`src/rtl/mem_access_unit.sv`:
```
// mem_access_unit: CPU-side load/store initiator for a word-addressed data memory
// (combinational read, write on the clk negedge while mem_WE=1).
// Byte/half/word requests on byte addresses; sub-word stores use read-modify-write.
// Optional build macro: MEM_ACCESS_MISALIGN_TRAP_EN adds the err output and traps
// misaligned or reserved-size requests instead of silently aligning them.
module mem_access_unit #(
  parameter int unsigned ADDR_W = 32,
  parameter int unsigned DATA_W = 32
) (
  input  logic              clk,
  input  logic              rst_n,
  input  logic              req,
  input  logic              req_we,
  input  logic [1:0]        req_size,
  input  logic              req_signed,
  input  logic [ADDR_W-1:0] req_addr,
  input  logic [DATA_W-1:0] req_wdata,
  output logic              ready,
  output logic              done,
  output logic [DATA_W-1:0] rdata,
  output logic [ADDR_W-1:0] mem_address,
  output logic [DATA_W-1:0] mem_data_in,
  output logic              mem_WE,
  input  logic [DATA_W-1:0] mem_data_out
`ifdef MEM_ACCESS_MISALIGN_TRAP_EN
  ,
  output logic              err
`endif
);

  localparam int unsigned SIZE_W = 2;
  localparam int unsigned LANE_W = 2;
  localparam int unsigned HALF_W = 16;

  typedef enum logic [1:0] {
    S_IDLE  = 2'd0,
    S_READ  = 2'd1,
    S_WRITE = 2'd2,
    S_DONE  = 2'd3
  } state_e;

  state_e              state_q, state_d;
  logic                ready_q, ready_d;
  logic                done_q, done_d;
  logic                err_q, err_d;
  logic                mem_we_q, mem_we_d;
  logic [DATA_W-1:0]   rdata_q, rdata_d;
  logic [ADDR_W-1:0]   mem_address_q, mem_address_d;
  logic [DATA_W-1:0]   mem_data_in_q, mem_data_in_d;
  logic                op_we_q, op_we_d;
  logic [SIZE_W-1:0]   op_size_q, op_size_d;
  logic                op_signed_q, op_signed_d;
  logic [LANE_W-1:0]   op_lane_q, op_lane_d;
  logic [HALF_W-1:0]   op_wdata_q, op_wdata_d;

  // Pick the addressed lane(s) out of a memory word and extend to a full word.
  function automatic logic [DATA_W-1:0] load_extend(input logic [DATA_W-1:0] word,
                                                    input logic [SIZE_W-1:0] size,
                                                    input logic              sgn,
                                                    input logic [LANE_W-1:0] lane);
    logic [7:0]        b;
    logic [HALF_W-1:0] h;
    logic [DATA_W-1:0] res;
    b = 8'(word >> {lane, 3'b000});
    h = lane[1] ? HALF_W'(word >> 16) : HALF_W'(word);
    case (size)
      2'b00:   res = sgn ? DATA_W'({{24{b[7]}}, b}) : DATA_W'(b);
      2'b01:   res = sgn ? DATA_W'({{16{h[15]}}, h}) : DATA_W'(h);
      default: res = word;
    endcase
    return res;
  endfunction

  // Replace only the addressed byte/half lanes of the old word with store data.
  function automatic logic [DATA_W-1:0] store_merge(input logic [DATA_W-1:0] old_word,
                                                    input logic [HALF_W-1:0] wdata,
                                                    input logic [SIZE_W-1:0] size,
                                                    input logic [LANE_W-1:0] lane);
    logic [DATA_W-1:0] mask;
    logic [DATA_W-1:0] ins;
    mask = '0;
    ins  = '0;
    case (size)
      2'b00: begin
        mask = DATA_W'(32'h0000_00FF) << {lane, 3'b000};
        ins  = DATA_W'(wdata[7:0]) << {lane, 3'b000};
      end
      2'b01: begin
        mask = lane[1] ? DATA_W'(32'hFFFF_0000) : DATA_W'(32'h0000_FFFF);
        ins  = lane[1] ? DATA_W'({wdata, 16'h0000}) : DATA_W'(wdata);
      end
      default: begin
        mask = '0;
        ins  = '0;
      end
    endcase
    return (old_word & ~mask) | (ins & mask);
  endfunction

`ifdef MEM_ACCESS_MISALIGN_TRAP_EN
  // Reserved size, or a half/word whose low address bits are not aligned.
  function automatic logic misaligned(input logic [SIZE_W-1:0] size,
                                      input logic [LANE_W-1:0] lane);
    return (size == 2'b11) ||
           ((size == 2'b01) && lane[0]) ||
           ((size == 2'b10) && (lane != 2'b00));
  endfunction
`endif

  // Next-state, request latching, memory drive and result computation.
  always_comb begin
    state_d       = state_q;
    rdata_d       = rdata_q;
    mem_address_d = mem_address_q;
    mem_data_in_d = mem_data_in_q;
    op_we_d       = op_we_q;
    op_size_d     = op_size_q;
    op_signed_d   = op_signed_q;
    op_lane_d     = op_lane_q;
    op_wdata_d    = op_wdata_q;
    err_d         = 1'b0;
    ready_d       = 1'b0;
    done_d        = 1'b0;
    mem_we_d      = 1'b0;

    case (state_q)
      S_IDLE: begin
        if (req && ready_q) begin
          op_we_d       = req_we;
          op_size_d     = req_size;
          op_signed_d   = req_signed;
          op_lane_d     = req_addr[LANE_W-1:0];
          op_wdata_d    = req_wdata[HALF_W-1:0];
          mem_address_d = {2'b00, req_addr[ADDR_W-1:2]};
`ifdef MEM_ACCESS_MISALIGN_TRAP_EN
          if (misaligned(req_size, req_addr[LANE_W-1:0])) begin
            state_d = S_DONE;
            err_d   = 1'b1;
          end else
`endif
          if (!req_we) begin
            state_d = S_READ;
          end else if (req_size[1]) begin
            // Word store (size 11 treated as word) skips the read.
            state_d       = S_WRITE;
            mem_data_in_d = req_wdata;
          end else begin
            state_d = S_READ;
          end
        end
      end
      S_READ: begin
        if (op_we_q) begin
          mem_data_in_d = store_merge(mem_data_out, op_wdata_q, op_size_q, op_lane_q);
          state_d       = S_WRITE;
        end else begin
          rdata_d = load_extend(mem_data_out, op_size_q, op_signed_q, op_lane_q);
          state_d = S_DONE;
        end
      end
      S_WRITE: state_d = S_DONE;
      S_DONE:  state_d = S_IDLE;
      default: state_d = S_IDLE;
    endcase

    // Status outputs are registered copies of the state being entered.
    ready_d  = (state_d == S_IDLE);
    done_d   = (state_d == S_DONE);
    mem_we_d = (state_d == S_WRITE);
  end

  // State and output registers with synchronous active-low reset.
  always_ff @(posedge clk) begin
    if (!rst_n) begin
      state_q       <= S_IDLE;
      ready_q       <= 1'b1;
      done_q        <= 1'b0;
      err_q         <= 1'b0;
      mem_we_q      <= 1'b0;
      rdata_q       <= '0;
      mem_address_q <= '0;
      mem_data_in_q <= '0;
      op_we_q       <= 1'b0;
      op_size_q     <= '0;
      op_signed_q   <= 1'b0;
      op_lane_q     <= '0;
      op_wdata_q    <= '0;
    end else begin
      state_q       <= state_d;
      ready_q       <= ready_d;
      done_q        <= done_d;
      err_q         <= err_d;
      mem_we_q      <= mem_we_d;
      rdata_q       <= rdata_d;
      mem_address_q <= mem_address_d;
      mem_data_in_q <= mem_data_in_d;
      op_we_q       <= op_we_d;
      op_size_q     <= op_size_d;
      op_signed_q   <= op_signed_d;
      op_lane_q     <= op_lane_d;
      op_wdata_q    <= op_wdata_d;
    end
  end

  assign ready       = ready_q;
  assign done        = done_q;
  assign rdata       = rdata_q;
  assign mem_address = mem_address_q;
  assign mem_data_in = mem_data_in_q;
  assign mem_WE      = mem_we_q;
`ifdef MEM_ACCESS_MISALIGN_TRAP_EN
  assign err         = err_q;
`else
  logic unused_err;
  assign unused_err = err_q;
`endif

endmodule

```
`config.mk`:
```
export PLATFORM = asap7
export DESIGN_NAME = mem_access_unit
export DESIGN_NICKNAME = d
export VERILOG_FILES = /design/src/rtl/mem_access_unit.sv
export SDC_FILE = /design/constraint.sdc
export NUM_CORES = 1
export LEC_CHECK = 0
export BUFFER_PORTS_ARGS = -buffer_cell BUFx2_ASAP7_75t_R
export CORE_UTILIZATION = 48
export CORNER = BC
export CTS_CLUSTER_SIZE = 14
export DETAILED_ROUTE_END_ITERATION = 12
export GPL_ROUTABILITY_DRIVEN = 1
export PLACE_DENSITY = 0.78
export SLEW_MARGIN = 20
export SYNTH_ARGS = -nofsm -noshare
export SYNTH_HDL_FRONTEND = slang
export SYNTH_SLANG_ARGS = --single-unit
```
`constraint.sdc`:
```
# times in ps, capacitances in fF
create_clock -name clk -period 190 [get_ports clk]
set_clock_uncertainty 10 [all_clocks]
set_input_delay 38 -clock clk [delete_from_list [all_inputs] [get_ports clk]]
set_output_delay 38 -clock clk [all_outputs]
set_load 1 [all_outputs]
```
`asap7_excerpts/config.mk`:
```
# From asap7/config.mk (excerpt)
# A value set with ?= is a default, which the design's own settings replace.
export DONT_USE_CELLS          = *x1p*_ASAP7* *xp*_ASAP7*
export DONT_USE_CELLS          += SDF* ICG*
export IO_PLACER_H             ?= M4
export IO_PLACER_V             ?= M5
export MIN_ROUTING_LAYER       ?= M2
export MIN_CLK_ROUTING_LAYER   ?= M4
export MAX_ROUTING_LAYER       ?= M7
```
`asap7_excerpts/tech.lef`:
```
# From asap7/lef/asap7_tech_1x_201209.lef (excerpt)
LAYER M1
  TYPE ROUTING ;
  DIRECTION VERTICAL ;
  PITCH 0.036 ;
  WIDTH 0.018 ;
END M1
LAYER M2
  TYPE ROUTING ;
  DIRECTION HORIZONTAL ;
  WIDTH 0.018 ;
  PITCH 0.045 0.036 ;
END M2
LAYER M3
  TYPE ROUTING ;
  DIRECTION VERTICAL ;
  PITCH 0.036 ;
  WIDTH 0.018 ;
END M3
LAYER M4
  TYPE ROUTING ;
  DIRECTION HORIZONTAL ;
  PITCH 0.048 ;
  WIDTH 0.024 ;
END M4
LAYER M5
  TYPE ROUTING ;
  DIRECTION VERTICAL ;
  PITCH 0.048 ;
  WIDTH 0.024 ;
END M5
LAYER M6
  TYPE ROUTING ;
  DIRECTION HORIZONTAL ;
  PITCH 0.064 ;
  WIDTH 0.032 ;
END M6
LAYER M7
  TYPE ROUTING ;
  DIRECTION VERTICAL ;
  PITCH 0.064 ;
  WIDTH 0.032 ;
  TYPE ROUTING ;
  DIRECTION VERTICAL ;
END M7
# From asap7/lef/asap7sc7p5t_28_R_1x_220121a.lef (excerpt)
SITE asap7sc7p5t
  CLASS CORE ;
  SIZE 0.054 BY 0.270 ;
END asap7sc7p5t
```
`asap7_excerpts/setRC.tcl`:
```
# From asap7/setRC.tcl (excerpt)
# Resistance in kohm and capacitance in fF, per um of wire. Final timing uses extracted values instead.
set_layer_rc -layer M2 -resistance 4.62311E-02 -capacitance 1.84542E-01
set_layer_rc -layer M3 -resistance 3.63251E-02 -capacitance 1.53955E-01
set_layer_rc -layer M4 -resistance 2.03083E-02 -capacitance 1.89434E-01
set_layer_rc -layer M5 -resistance 1.93005E-02 -capacitance 1.71593E-01
set_layer_rc -layer M6 -resistance 1.18619E-02 -capacitance 1.76146E-01
set_layer_rc -layer M7 -resistance 1.25311E-02 -capacitance 1.47030E-01
set_wire_rc -signal -resistance 3.23151E-02 -capacitance 1.73323E-01
set_wire_rc -clock -resistance 5.13971E-02 -capacitance 1.44549E-01
```
`asap7_excerpts/cells.lib`:
```
/* An excerpt, not the whole library; the values are those that the flow read. Cells: for some kinds
   of gate, the type with the most total area after synthesis. Some cells of the worst setup path
   after synthesis are included. Delay tables are given for some arcs of that path, cut to the rows
   and columns near its slews and loads. Of an arc's conditions, only those that set its delay on
   the path are kept. Further tables are examples, with their first few index points only. All files
   have the units and conditions of the first. Other cells, attributes and tables are omitted. */
/* asap7/lib/NLDM/asap7sc7p5t_AO_RVT_FF_nldm_211120.lib.gz */
library (asap7sc7p5t_AO_RVT_FF_nldm_211120) {
  delay_model : table_lookup;
  capacitive_load_unit (1,ff);
  leakage_power_unit : "1pW";
  time_unit : "1ps";
  voltage_unit : "1V";
  nom_temperature : 0;
  nom_voltage : 0.77;
  operating_conditions (PVT_0P77V_0C) {
    process : 1;
    temperature : 0;
    voltage : 0.77;
  }
  lu_table_template (delay_template_7x7_x1) {
    variable_1 : input_net_transition;
    variable_2 : total_output_net_capacitance;
  }
  cell (AO21x1_ASAP7_75t_R) {
    area : 0.08748;
    leakage_power () {
      value : 82.0151;
    }
    pin (Y) {
      direction : output;
      function : "(A1 * A2) + (B)";
      max_capacitance : 46.08;
    }
    pin (A1) {
      direction : input;
      capacitance : 0.620008;
      rise_capacitance : 0.620008;
      fall_capacitance : 0.611597;
    }
    pin (A2) {
      direction : input;
      capacitance : 0.634173;
      rise_capacitance : 0.634173;
      fall_capacitance : 0.634001;
    }
    pin (B) {
      direction : input;
      capacitance : 0.634463;
      rise_capacitance : 0.626818;
      fall_capacitance : 0.634463;
    }
  }
  cell (AOI211x1_ASAP7_75t_R) {
    area : 0.17496;
    pin (Y) {
      direction : output;
      function : "(!A1 * !B * !C) + (!A2 * !B * !C)";
      max_capacitance : 46.08;
      timing () {
        related_pin : "A1";
        timing_sense : negative_unate;
        timing_type : combinational;
        cell_rise (delay_template_7x7_x1) {
          index_1 ("5, 10");
          index_2 ("2.88, 5.76");
          values ( \
            "17.8392, 28.7096", \
            "18.9114, 29.787" \
          );
        }
      }
    }
    pin (A1) {
      direction : input;
      capacitance : 0.91577;
      rise_capacitance : 0.9071;
      fall_capacitance : 0.91577;
    }
    pin (A2) {
      direction : input;
      capacitance : 0.997;
      rise_capacitance : 0.981187;
      fall_capacitance : 0.997;
    }
    pin (B) {
      direction : input;
      capacitance : 0.975073;
      rise_capacitance : 0.958762;
      fall_capacitance : 0.975073;
    }
    pin (C) {
      direction : input;
      capacitance : 1.05968;
      rise_capacitance : 1.05968;
      fall_capacitance : 1.05803;
    }
  }
}
/* asap7/lib/NLDM/asap7sc7p5t_INVBUF_RVT_FF_nldm_220122.lib.gz */
library (asap7sc7p5t_INVBUF_RVT_FF_nldm_211120) {
  lu_table_template (delay_template_7x7_x1) {
    variable_1 : input_net_transition;
    variable_2 : total_output_net_capacitance;
  }
  cell (BUFx6f_ASAP7_75t_R) {
    area : 0.1458;
    pin (Y) {
      direction : output;
      function : "A";
      max_capacitance : 184.32;
      timing () {
        related_pin : "A";
        timing_sense : positive_unate;
        timing_type : combinational;
        cell_rise (delay_template_7x7_x1) {
          index_1 ("10, 20, 40, 80");
          index_2 ("2.88, 5.76, 11.52");
          values ( \
            "12.7552, 14.4453, 17.3573", \
            "15.2904, 17.0001, 19.9247", \
            "18.7636, 20.5212, 23.5191", \
            "23.2679, 25.1298, 28.2278" \
          );
        }
      }
    }
    pin (A) {
      direction : input;
      capacitance : 1.33316;
      rise_capacitance : 1.33316;
      fall_capacitance : 1.32962;
    }
  }
  cell (INVx6_ASAP7_75t_R) {
    area : 0.11664;
    pin (Y) {
      direction : output;
      function : "!A";
      max_capacitance : 368.64;
      timing () {
        related_pin : "A";
        timing_sense : negative_unate;
        timing_type : combinational;
        cell_fall (delay_template_7x7_x1) {
          index_1 ("10, 20");
          index_2 ("5.76, 11.52, 23.04");
          values ( \
            "6.56404, 9.11547, 13.6997", \
            "8.30547, 11.6861, 16.925" \
          );
        }
      }
    }
    pin (A) {
      direction : input;
      capacitance : 3.86653;
      rise_capacitance : 3.86653;
      fall_capacitance : 3.86425;
    }
  }
}
/* asap7/lib/NLDM/asap7sc7p5t_OA_RVT_FF_nldm_211120.lib.gz */
library (asap7sc7p5t_OA_RVT_FF_nldm_211120) {
  lu_table_template (delay_template_7x7_x1) {
    variable_1 : input_net_transition;
    variable_2 : total_output_net_capacitance;
  }
  power_lut_template (power_template_7x7_x1) {
    variable_1 : input_transition_time;
    variable_2 : total_output_net_capacitance;
  }
  cell (OA211x2_ASAP7_75t_R) {
    area : 0.11664;
    pin (Y) {
      direction : output;
      function : "(A1 * B * C) + (A2 * B * C)";
      max_capacitance : 92.16;
      timing () {
        related_pin : "C";
        timing_sense : positive_unate;
        timing_type : combinational;
        when : "(A1 * A2 * B)";
        cell_fall (delay_template_7x7_x1) {
          index_1 ("5, 10");
          index_2 ("1.44, 2.88, 5.76");
          values ( \
            "27.1437, 30.0481, 34.6625", \
            "28.6706, 31.5883, 36.2155" \
          );
        }
      }
    }
    pin (A1) {
      direction : input;
      capacitance : 0.541166;
      rise_capacitance : 0.536639;
      fall_capacitance : 0.541166;
    }
    pin (A2) {
      direction : input;
      capacitance : 0.570419;
      rise_capacitance : 0.570067;
      fall_capacitance : 0.570419;
    }
    pin (B) {
      direction : input;
      capacitance : 0.437017;
      rise_capacitance : 0.437017;
      fall_capacitance : 0.430291;
    }
    pin (C) {
      direction : input;
      capacitance : 0.447261;
      rise_capacitance : 0.447261;
      fall_capacitance : 0.439142;
    }
  }
  cell (OA21x2_ASAP7_75t_R) {
    area : 0.10206;
    leakage_power () {
      value : 118.393;
    }
    pin (Y) {
      direction : output;
      function : "(A1 * B) + (A2 * B)";
      max_capacitance : 92.16;
      timing () {
        related_pin : "A1";
        timing_sense : positive_unate;
        timing_type : combinational;
        cell_rise (delay_template_7x7_x1) {
          index_1 ("5, 10, 20, 40");
          index_2 ("1.44, 2.88");
          values ( \
            "15.7801, 18.3333", \
            "17.2546, 19.8084", \
            "20.0816, 22.6091", \
            "24.225, 26.8158" \
          );
        }
      }
      internal_power () {
        related_pin : "B";
        when : "(!A1 * A2)";
        rise_power (power_template_7x7_x1) {
          index_1 ("5, 10, 20");
          index_2 ("1.44, 2.88, 5.76");
          values ( \
            "0.2211, 0.231332, 0.242734", \
            "0.215092, 0.224645, 0.236653", \
            "0.210249, 0.217085, 0.221296" \
          );
        }
      }
    }
    pin (A1) {
      direction : input;
      capacitance : 0.618357;
      rise_capacitance : 0.61012;
      fall_capacitance : 0.618357;
    }
    pin (A2) {
      direction : input;
      capacitance : 0.64849;
      rise_capacitance : 0.64849;
      fall_capacitance : 0.648421;
    }
    pin (B) {
      direction : input;
      capacitance : 0.636321;
      rise_capacitance : 0.636321;
      fall_capacitance : 0.629252;
    }
  }
}
/* asap7/lib/NLDM/asap7sc7p5t_SIMPLE_RVT_FF_nldm_211120.lib.gz */
library (asap7sc7p5t_SIMPLE_RVT_FF_nldm_250407) {
  lu_table_template (delay_template_7x7) {
    variable_1 : input_net_transition;
    variable_2 : total_output_net_capacitance;
  }
  cell (OR3x1_ASAP7_75t_R) {
    area : 0.08748;
    pin (Y) {
      direction : output;
      function : "(A) + (B) + (C)";
      max_capacitance : 46.08;
      timing () {
        related_pin : "C";
        timing_sense : positive_unate;
        timing_type : combinational;
        cell_fall (delay_template_7x7) {
          index_1 ("10, 20, 40");
          index_2 ("0.72, 1.44, 2.88");
          values ( \
            "20.6325, 23.1986, 27.4568", \
            "22.3352, 24.8895, 29.1497", \
            "24.8863, 27.5249, 31.9081" \
          );
        }
      }
    }
    pin (A) {
      direction : input;
      capacitance : 0.653695;
      rise_capacitance : 0.653695;
      fall_capacitance : 0.652467;
    }
    pin (B) {
      direction : input;
      capacitance : 0.613187;
      rise_capacitance : 0.60146;
      fall_capacitance : 0.613187;
    }
    pin (C) {
      direction : input;
      capacitance : 0.646268;
      rise_capacitance : 0.633163;
      fall_capacitance : 0.646268;
    }
  }
}
/* asap7/lib/NLDM/asap7sc7p5t_SEQ_RVT_FF_nldm_220123.lib */
library (asap7sc7p5t_SEQ_RVT_FF_nldm_220123) {
  lu_table_template (delay_template_7x7) {
    variable_1 : input_net_transition;
    variable_2 : total_output_net_capacitance;
  }
  power_lut_template (passive_power_template_7x1) {
    variable_1 : input_transition_time;
  }
  cell (DFFHQNx1_ASAP7_75t_R) {
    area : 0.2916;
    leakage_power () {
      value : 150.698;
    }
    pin (QN) {
      direction : output;
      function : "IQN";
      max_capacitance : 46.08;
      timing () {
        related_pin : "CLK";
        timing_sense : non_unate;
        timing_type : rising_edge;
        cell_rise (delay_template_7x7) {
          index_1 ("5, 10, 20");
          index_2 ("0.72, 1.44");
          values ( \
            "33.7549, 37.0862", \
            "35.3278, 38.6193", \
            "37.8917, 41.225" \
          );
        }
      }
    }
    pin (CLK) {
      direction : input;
      capacitance : 0.52201;
      rise_capacitance : 0.517449;
      fall_capacitance : 0.52201;
      internal_power () {
        when : "(!D * !QN)";
        fall_power (passive_power_template_7x1) {
          index_1 ("5, 10, 20");
          values ( \
            "0.729938, 0.724046, 0.718802" \
          );
        }
      }
    }
    pin (D) {
      direction : input;
      capacitance : 0.62135;
      rise_capacitance : 0.62135;
      fall_capacitance : 0.619256;
    }
    ff (IQN,IQNN) {
      clocked_on : "CLK";
      next_state : "!D";
    }
  }
}
```
=== After elaboration in Yosys (flattened, before gate mapping) ===
Index checks and enable logic that the tools add are counted.
W data, S select, Z words.

* Muxes and demuxes: 22
* Eq/ne operators: 10
* Reduce and logical (&&, ||, !) cells: 8
* Shift-type cells: 3
* Bitwise gates (word level): 5

{| class="wikitable"
|+ Operators by type and width
! kind !! number
|-
| $mux W32 || 12
|-
| $pmux W32 S2 || 4
|-
| $and A32 B32 Y32 || 2
|-
| $not A32 Y32 || 1
|-
| $or A32 B32 Y32 || 1
|-
| $shl A8 B5 Y32 || 1
|-
| $shl A8 B5 Y32 const A || 1
|-
| $shr A32 B5 Y8 || 1
|-
| $mux W16 || 1
|-
| $eq A2 B2 Y1 const B || 4
|-
| $ne A2 B2 Y1 const B || 4
|-
| $pmux W2 S4 || 1
|-
| $logic_not A2 Y1 || 3
|-
| $mux W2 || 3
|-
| $reduce_and A5 Y1 || 1
|-
| $eq A2 B1 Y1 const B || 2
|-
| $reduce_and A2 Y1 || 2
|-
| $reduce_bool A2 Y1 || 1
|-
| $logic_and A1 B1 Y1 || 1
|-
| $mux W1 || 1
|-
| $not A1 Y1 || 1
|}

* Output and inout bits: 99
* Bits of input ports: 103
* Logic and storage cells: 60
* Register bits after elaboration: 121

=== Depth between registers and ports, before layout ===
* Depth after elaboration: 9
* Depth in mapped cells: 7
* Gate-level depth less buffers: 5

=== Worst setup path after synthesis ===
No wires, ideal clock.

* Path type: register to register
* Start point: register op_lane_q[1]
* End point: register rdata_q[16] (netlist: rdata[16])
* Path slack: -10.8 ps
* Cell stages (with the launch flop): 8
* Arrival: 175.7 ps
* Clock period less this slack: 200.8 ps
* Path through: DFFHQNx1 -> BUFx6f -> INVx6 -> OA211x2 -> OR3x1 -> AOI211x1 -> BUFx6f -> OA21x2

* Longest elaborated chain between the ends: 3
* Elaborated cells between the ends (all ways): 5
* Those cells by class: shift (1); mux (4)

{| class="wikitable"
|+ Ends and longest elaborated chain
! item !! line !! text
|-
| start, declared || 53 || <nowiki>logic [LANE_W-1:0] op_lane_q, op_lane_d;</nowiki>
|-
| start signal, assigned || 200 || <nowiki>op_lane_q <= op_lane_d;</nowiki>
|-
| $shr A32 B5 Y8 or $mux W16 (tied branches) || 64, 65 ||
|-
| $mux W32, on equally long branches || 67, 68 ||
|-
| $pmux W32 S2 * || 66 || <nowiki>case (size)</nowiki>
|-
| end signal, assigned || 194 || <nowiki>rdata_q <= rdata_d;</nowiki>
|-
| end, declared || 47 || <nowiki>logic [DATA_W-1:0] rdata_q, rdata_d;</nowiki>
|}

Mark *: on every way between the ends. The rest lies on a longest branch, timed or not.
A chain may end at the register's enable or synchronous reset.

=== Worst setup path in the final report ===
* Start point: register op_lane_q[1]
* End point: register rdata_q[20] (netlist: rdata[20])

Same word-level chain as after synthesis.

=== Use of the excerpt's cells after synthesis ===
{| class="wikitable"
|+ Cells by type
! cell type !! number !! area of all instances (µm²)
|-
| DFFHQNx1 || 121 || 35.284
|-
| OA21x2 || 86 || 8.777
|-
| OA211x2 || 72 || 8.398
|-
| AO21x1 || 76 || 6.648
|-
| OR3x1 || 7 || 0.612
|-
| BUFx6f || 3 || 0.437
|-
| AOI211x1 || 1 || 0.175
|-
| INVx6 || 1 || 0.117
|-
| other types (26) || 347 || 29.320
|-
| total || 714 || 89.769
|}

=== Slew, load and delay along the worst setup path after synthesis ===
No wires, ideal clock.

* Path type: register to register
* Launch clock arrival: 0.0 ps

{| class="wikitable"
|+ Arcs
! cell type !! pins !! transitions !! input transition (ps) !! fanout !! load capacitance (fF) !! cell delay (ps)
|-
| DFFHQNx1 || CLK->QN || rise->rise || 0.0 || 1 || 1.33 || 35.1
|-
| BUFx6f || A->Y || rise->rise || 16.7 || 10 || 10.08 || 18.3
|-
| INVx6 || A->Y || rise->fall || 13.6 || 7 || 4.55 || 6.6
|-
| OA211x2 || C->Y || fall->fall || 7.5 || 2 || 2.04 || 29.1
|-
| OR3x1 || C->Y || fall->fall || 12.8 || 1 || 0.92 || 21.8
|-
| AOI211x1 || A1->Y || fall->rise || 9.6 || 7 || 5.03 || 26.9
|-
| BUFx6f || A->Y || rise->rise || 50.0 || 10 || 6.10 || 21.9
|-
| OA21x2 || A1->Y || rise->rise || 10.7 || 1 || 0.62 || 16.0
|}

* Arrival: 175.7 ps
* Required time: 165.0 ps
* Path slack: -10.8 ps

==> flow_summary.ini <==
[layout]
final_cells = 1116
multi_input_area_sq_um = 44.75
drive_gt1_frac = 0.6142
fillCellCount = 932
seqCellArea_sq_um = 35.33
num_antenna_cells = 0
syn2layout_area_growth_pct = 32.86
final_nets = 1111

[worst_setup_path]
end_kind = flop
critPathLaunchType = flop
worstPathArrival_ps = 232
cp_max_fo = 16
crit_type = reg2reg
critical_path_required_ps = 231

[drt]
wl_per_cell_microns = 2.175
wl_microns = 2427
wl_m2_microns = 843
vias_per_cell = 7.048
vias = 7866
wl_m3_microns = 1153
drc = 0
first_pass_iters = 4
drt_iter0_markers = 204
wl_m4_microns = 315
final_antenna_net_count = 0

[timing]
tns_ps = -0.7269
setup_slack_ps = -0.6816
finalSetupViolations = 2
period_share = 1.004
hold_viol = 0
tightestPinTransition_ps = 48.16
period_needed_ps = 190.7
fmax_ghz = 5.244
hold_slack_ps = 2.282
rsz0062_at_grt = yes
slew_viol_final = 0
slew_headroom = 0.8495

[run]
maxCapViolCount = 0

[synth]
synth.most_common_cell = DFFHQNx1
yosys-top-cells-count = DFFHQNx1, INVx1, OA21x2
synth_cells = 714
yosysWarnings = 1
ys_top_cells_by_area = DFFHQNx1, OA21x2, OA211x2
syn_area_sq_um = 89.77
synth_async_sr_flop_share = 0
synthFlopType = DFFHQNx1
yosys.area.top_type_share = 0.3930
synth_largest_area_cell = DFFHQNx1
synth_seq_cells = 121
synth.distinct_cells = 34
yosysSeqAreaShare = 0.3930
synth.avg_cell_area_sq_um = 0.1257

[run_status]
status = complete, but fails checks
failed_checks = setup timing

[power_and_ir_drop]
combPwrFrac = 0.435
cellLeakagePower_nw = 80.48
total_power_mw = 4.630
p_per_area_nw_per_um2 = 38820
seq_power_share = 0.338
sw_frac_of_total = 0.3126
vdd_drop_max_uv = 9919
internal-power_mw = 3.182
clkPwrFrac = 0.226
p_sw_mw = 1.448

[floorplanning]
die_y_microns = 15.68
ios = 202
rows = 50
start_util = 0.4887
dieArea_sq_um = 245.7
fp.coreArea_sq_um = 183.7
die_w_microns = 15.68

[global_routing]
grt_util_all_layers = 0.1177
grt_pass1_wl_microns = 3659
grt_start_max_net_pins = 33
grt_pass1_vias = 7142
grt_overflow = 0

[worst_hold_path]
hold_class = in2reg

[clock_tree]
clk_latency_ps = 62
cts_buffers = 17
clkTransAtPathRegs_ps = 10
root_buffer = BUFx4
cts_sinks = 121
cts-htree-levels = 4
cts_tree = built
clk_path_buf_depth = 2

[placed_design]
dp_cells = 1005
gp_congestion = 0.5982
dp_hpwl_microns = 1795
portBuffers = 199
## cells in the final DEF (no fill, tap or decap), types with 2 or more instances in the layout
| cell type | synthesis | final |
|---|---|---|
| BUFx2 | 52 | 285 |
| DFFHQNx1 | 121 | 118 |
| INVx1 | 113 | 109 |
| OA21x2 | 86 | 86 |
| AO21x1 | 76 | 76 |
| OA211x2 | 72 | 72 |
| OR2x2 | 46 | 46 |
| BUFx3 | 4 | 31 |
| AND3x1 | 21 | 21 |
| BUFx6f | 3 | 18 |
| NAND2x1 | 18 | 17 |
| BUFx10 | 0 | 17 |
| OAI22x1 | 16 | 16 |
| OA22x2 | 16 | 16 |
| AND2x2 | 15 | 15 |
| AO22x1 | 9 | 9 |
| AO221x1 | 8 | 8 |
| AO222x2 | 7 | 7 |
| OA31x2 | 7 | 7 |
| INVx2 | 1 | 5 |
| OR3x1 | 7 | 5 |
| BUFx4f | 0 | 4 |
| BUFx12 | 0 | 3 |
| DFFHQNx2 | 0 | 3 |
| OR3x2 | 0 | 2 |
| OAI21x1 | 2 | 2 |
| AOI21x1 | 2 | 2 |
| TIELOx1 | 1 | 2 |
## registers in the layout (all words and copies together), names as in the netlist
register,flops
op_signed_q,1
mem_data_in,32
ready,1
mem_address,30
op_wdata_q,16
rdata,32
state_q,2
op_size_q,2
op_lane_q,2
op_we_q,1
done,1
mem_WE,1
## final timing paths
path         slack (ps)  cells past startpoint             from              end
max reg2reg        -0.7                      7     op_lane_q[1]        rdata[20]
max                -0.7                      7     op_lane_q[1]        rdata[20]
min                   2                      3    req_wdata[13]   op_wdata_q[13]
min reg2reg          42                      2  mem_address[23]  mem_address[23]
## cells by family (layout without fill, tap and decap cells)
logic type / after synthesis / after routing / share of synthesized area
AOI/OAI and AO/OA: 304 / 304 / 0.3853
buffers and inverters: 175 / 476 / 0.1090
DFF: 121 / 121 / 0.3930
and+or+nand+nor: 113 / 113 / 0.1122
other: 1 / 2 / 0.0004873
## worst max-delay path: stages (launching register included)
cell and delay (ps):
DFFHQNx1 38, BUFx6f 19, INVx6 5, OA211x2 27
OR3x1 22, AOI211x1 14, BUFx6f 19, OA21x2 19
## power groups by stage
stage                     sequential [mW]  combinational [mW]  clock, mW
after global routing                 1.58                2.09       1.09
after CTS                            1.56                1.99       1.06
after floorplan                      1.57                1.48          0
after detailed placement             1.59                1.95          0
after global placement               1.59                1.94          0
final                                1.57                2.01       1.05
## through the flow
stage | setup WS [ps] | cell area [sq um] | utilization
final | -0.6816 | 119.3 | 0.6492
after floorplan | -8.545 | 89.84 | -
after global routing | -3.350 | 119.3 | 0.6492
after global placement | -2.422 | 108.2 | 0.5887
after CTS | -0.5763 | 117.8 | 0.6413
after detailed placement | -3.765 | 108.2 | 0.5887
## routing by layer
metal / vias to the layer above / share of wire / global-route usage
M6: 0 / 0 / 0
M5: 0 / 0.047 / 0.03733
M2: 4049 / 0.35 / 0.2628
M3: 616 / 0.48 / 0.2291
M1: 3059 / - / -
M4: 142 / 0.13 / 0.04634
M7: - / 0 / 0
## cell type report
cell class	count	area share
clock buffers	26	0.03924
flip-flops and latches	121	0.2962
inverters	116	0.04413
clock inverters	1	0.0006112
repair buffers	333	0.2194
tie cells	2	0.0007335
well taps	100	0.02445
multi-input cells	417	0.3752
## repair_timing
item / CTS / global route
resized for setup: 2 / 8
pin swaps: 0 / 3
hold endpoints to repair: 78 / 18
setup buffers: 0 / 0
hold buffers: 67 / 17
endpoints found under the setup margin: 21 / 56
Note: power is estimated with default switching activity, not from simulation.
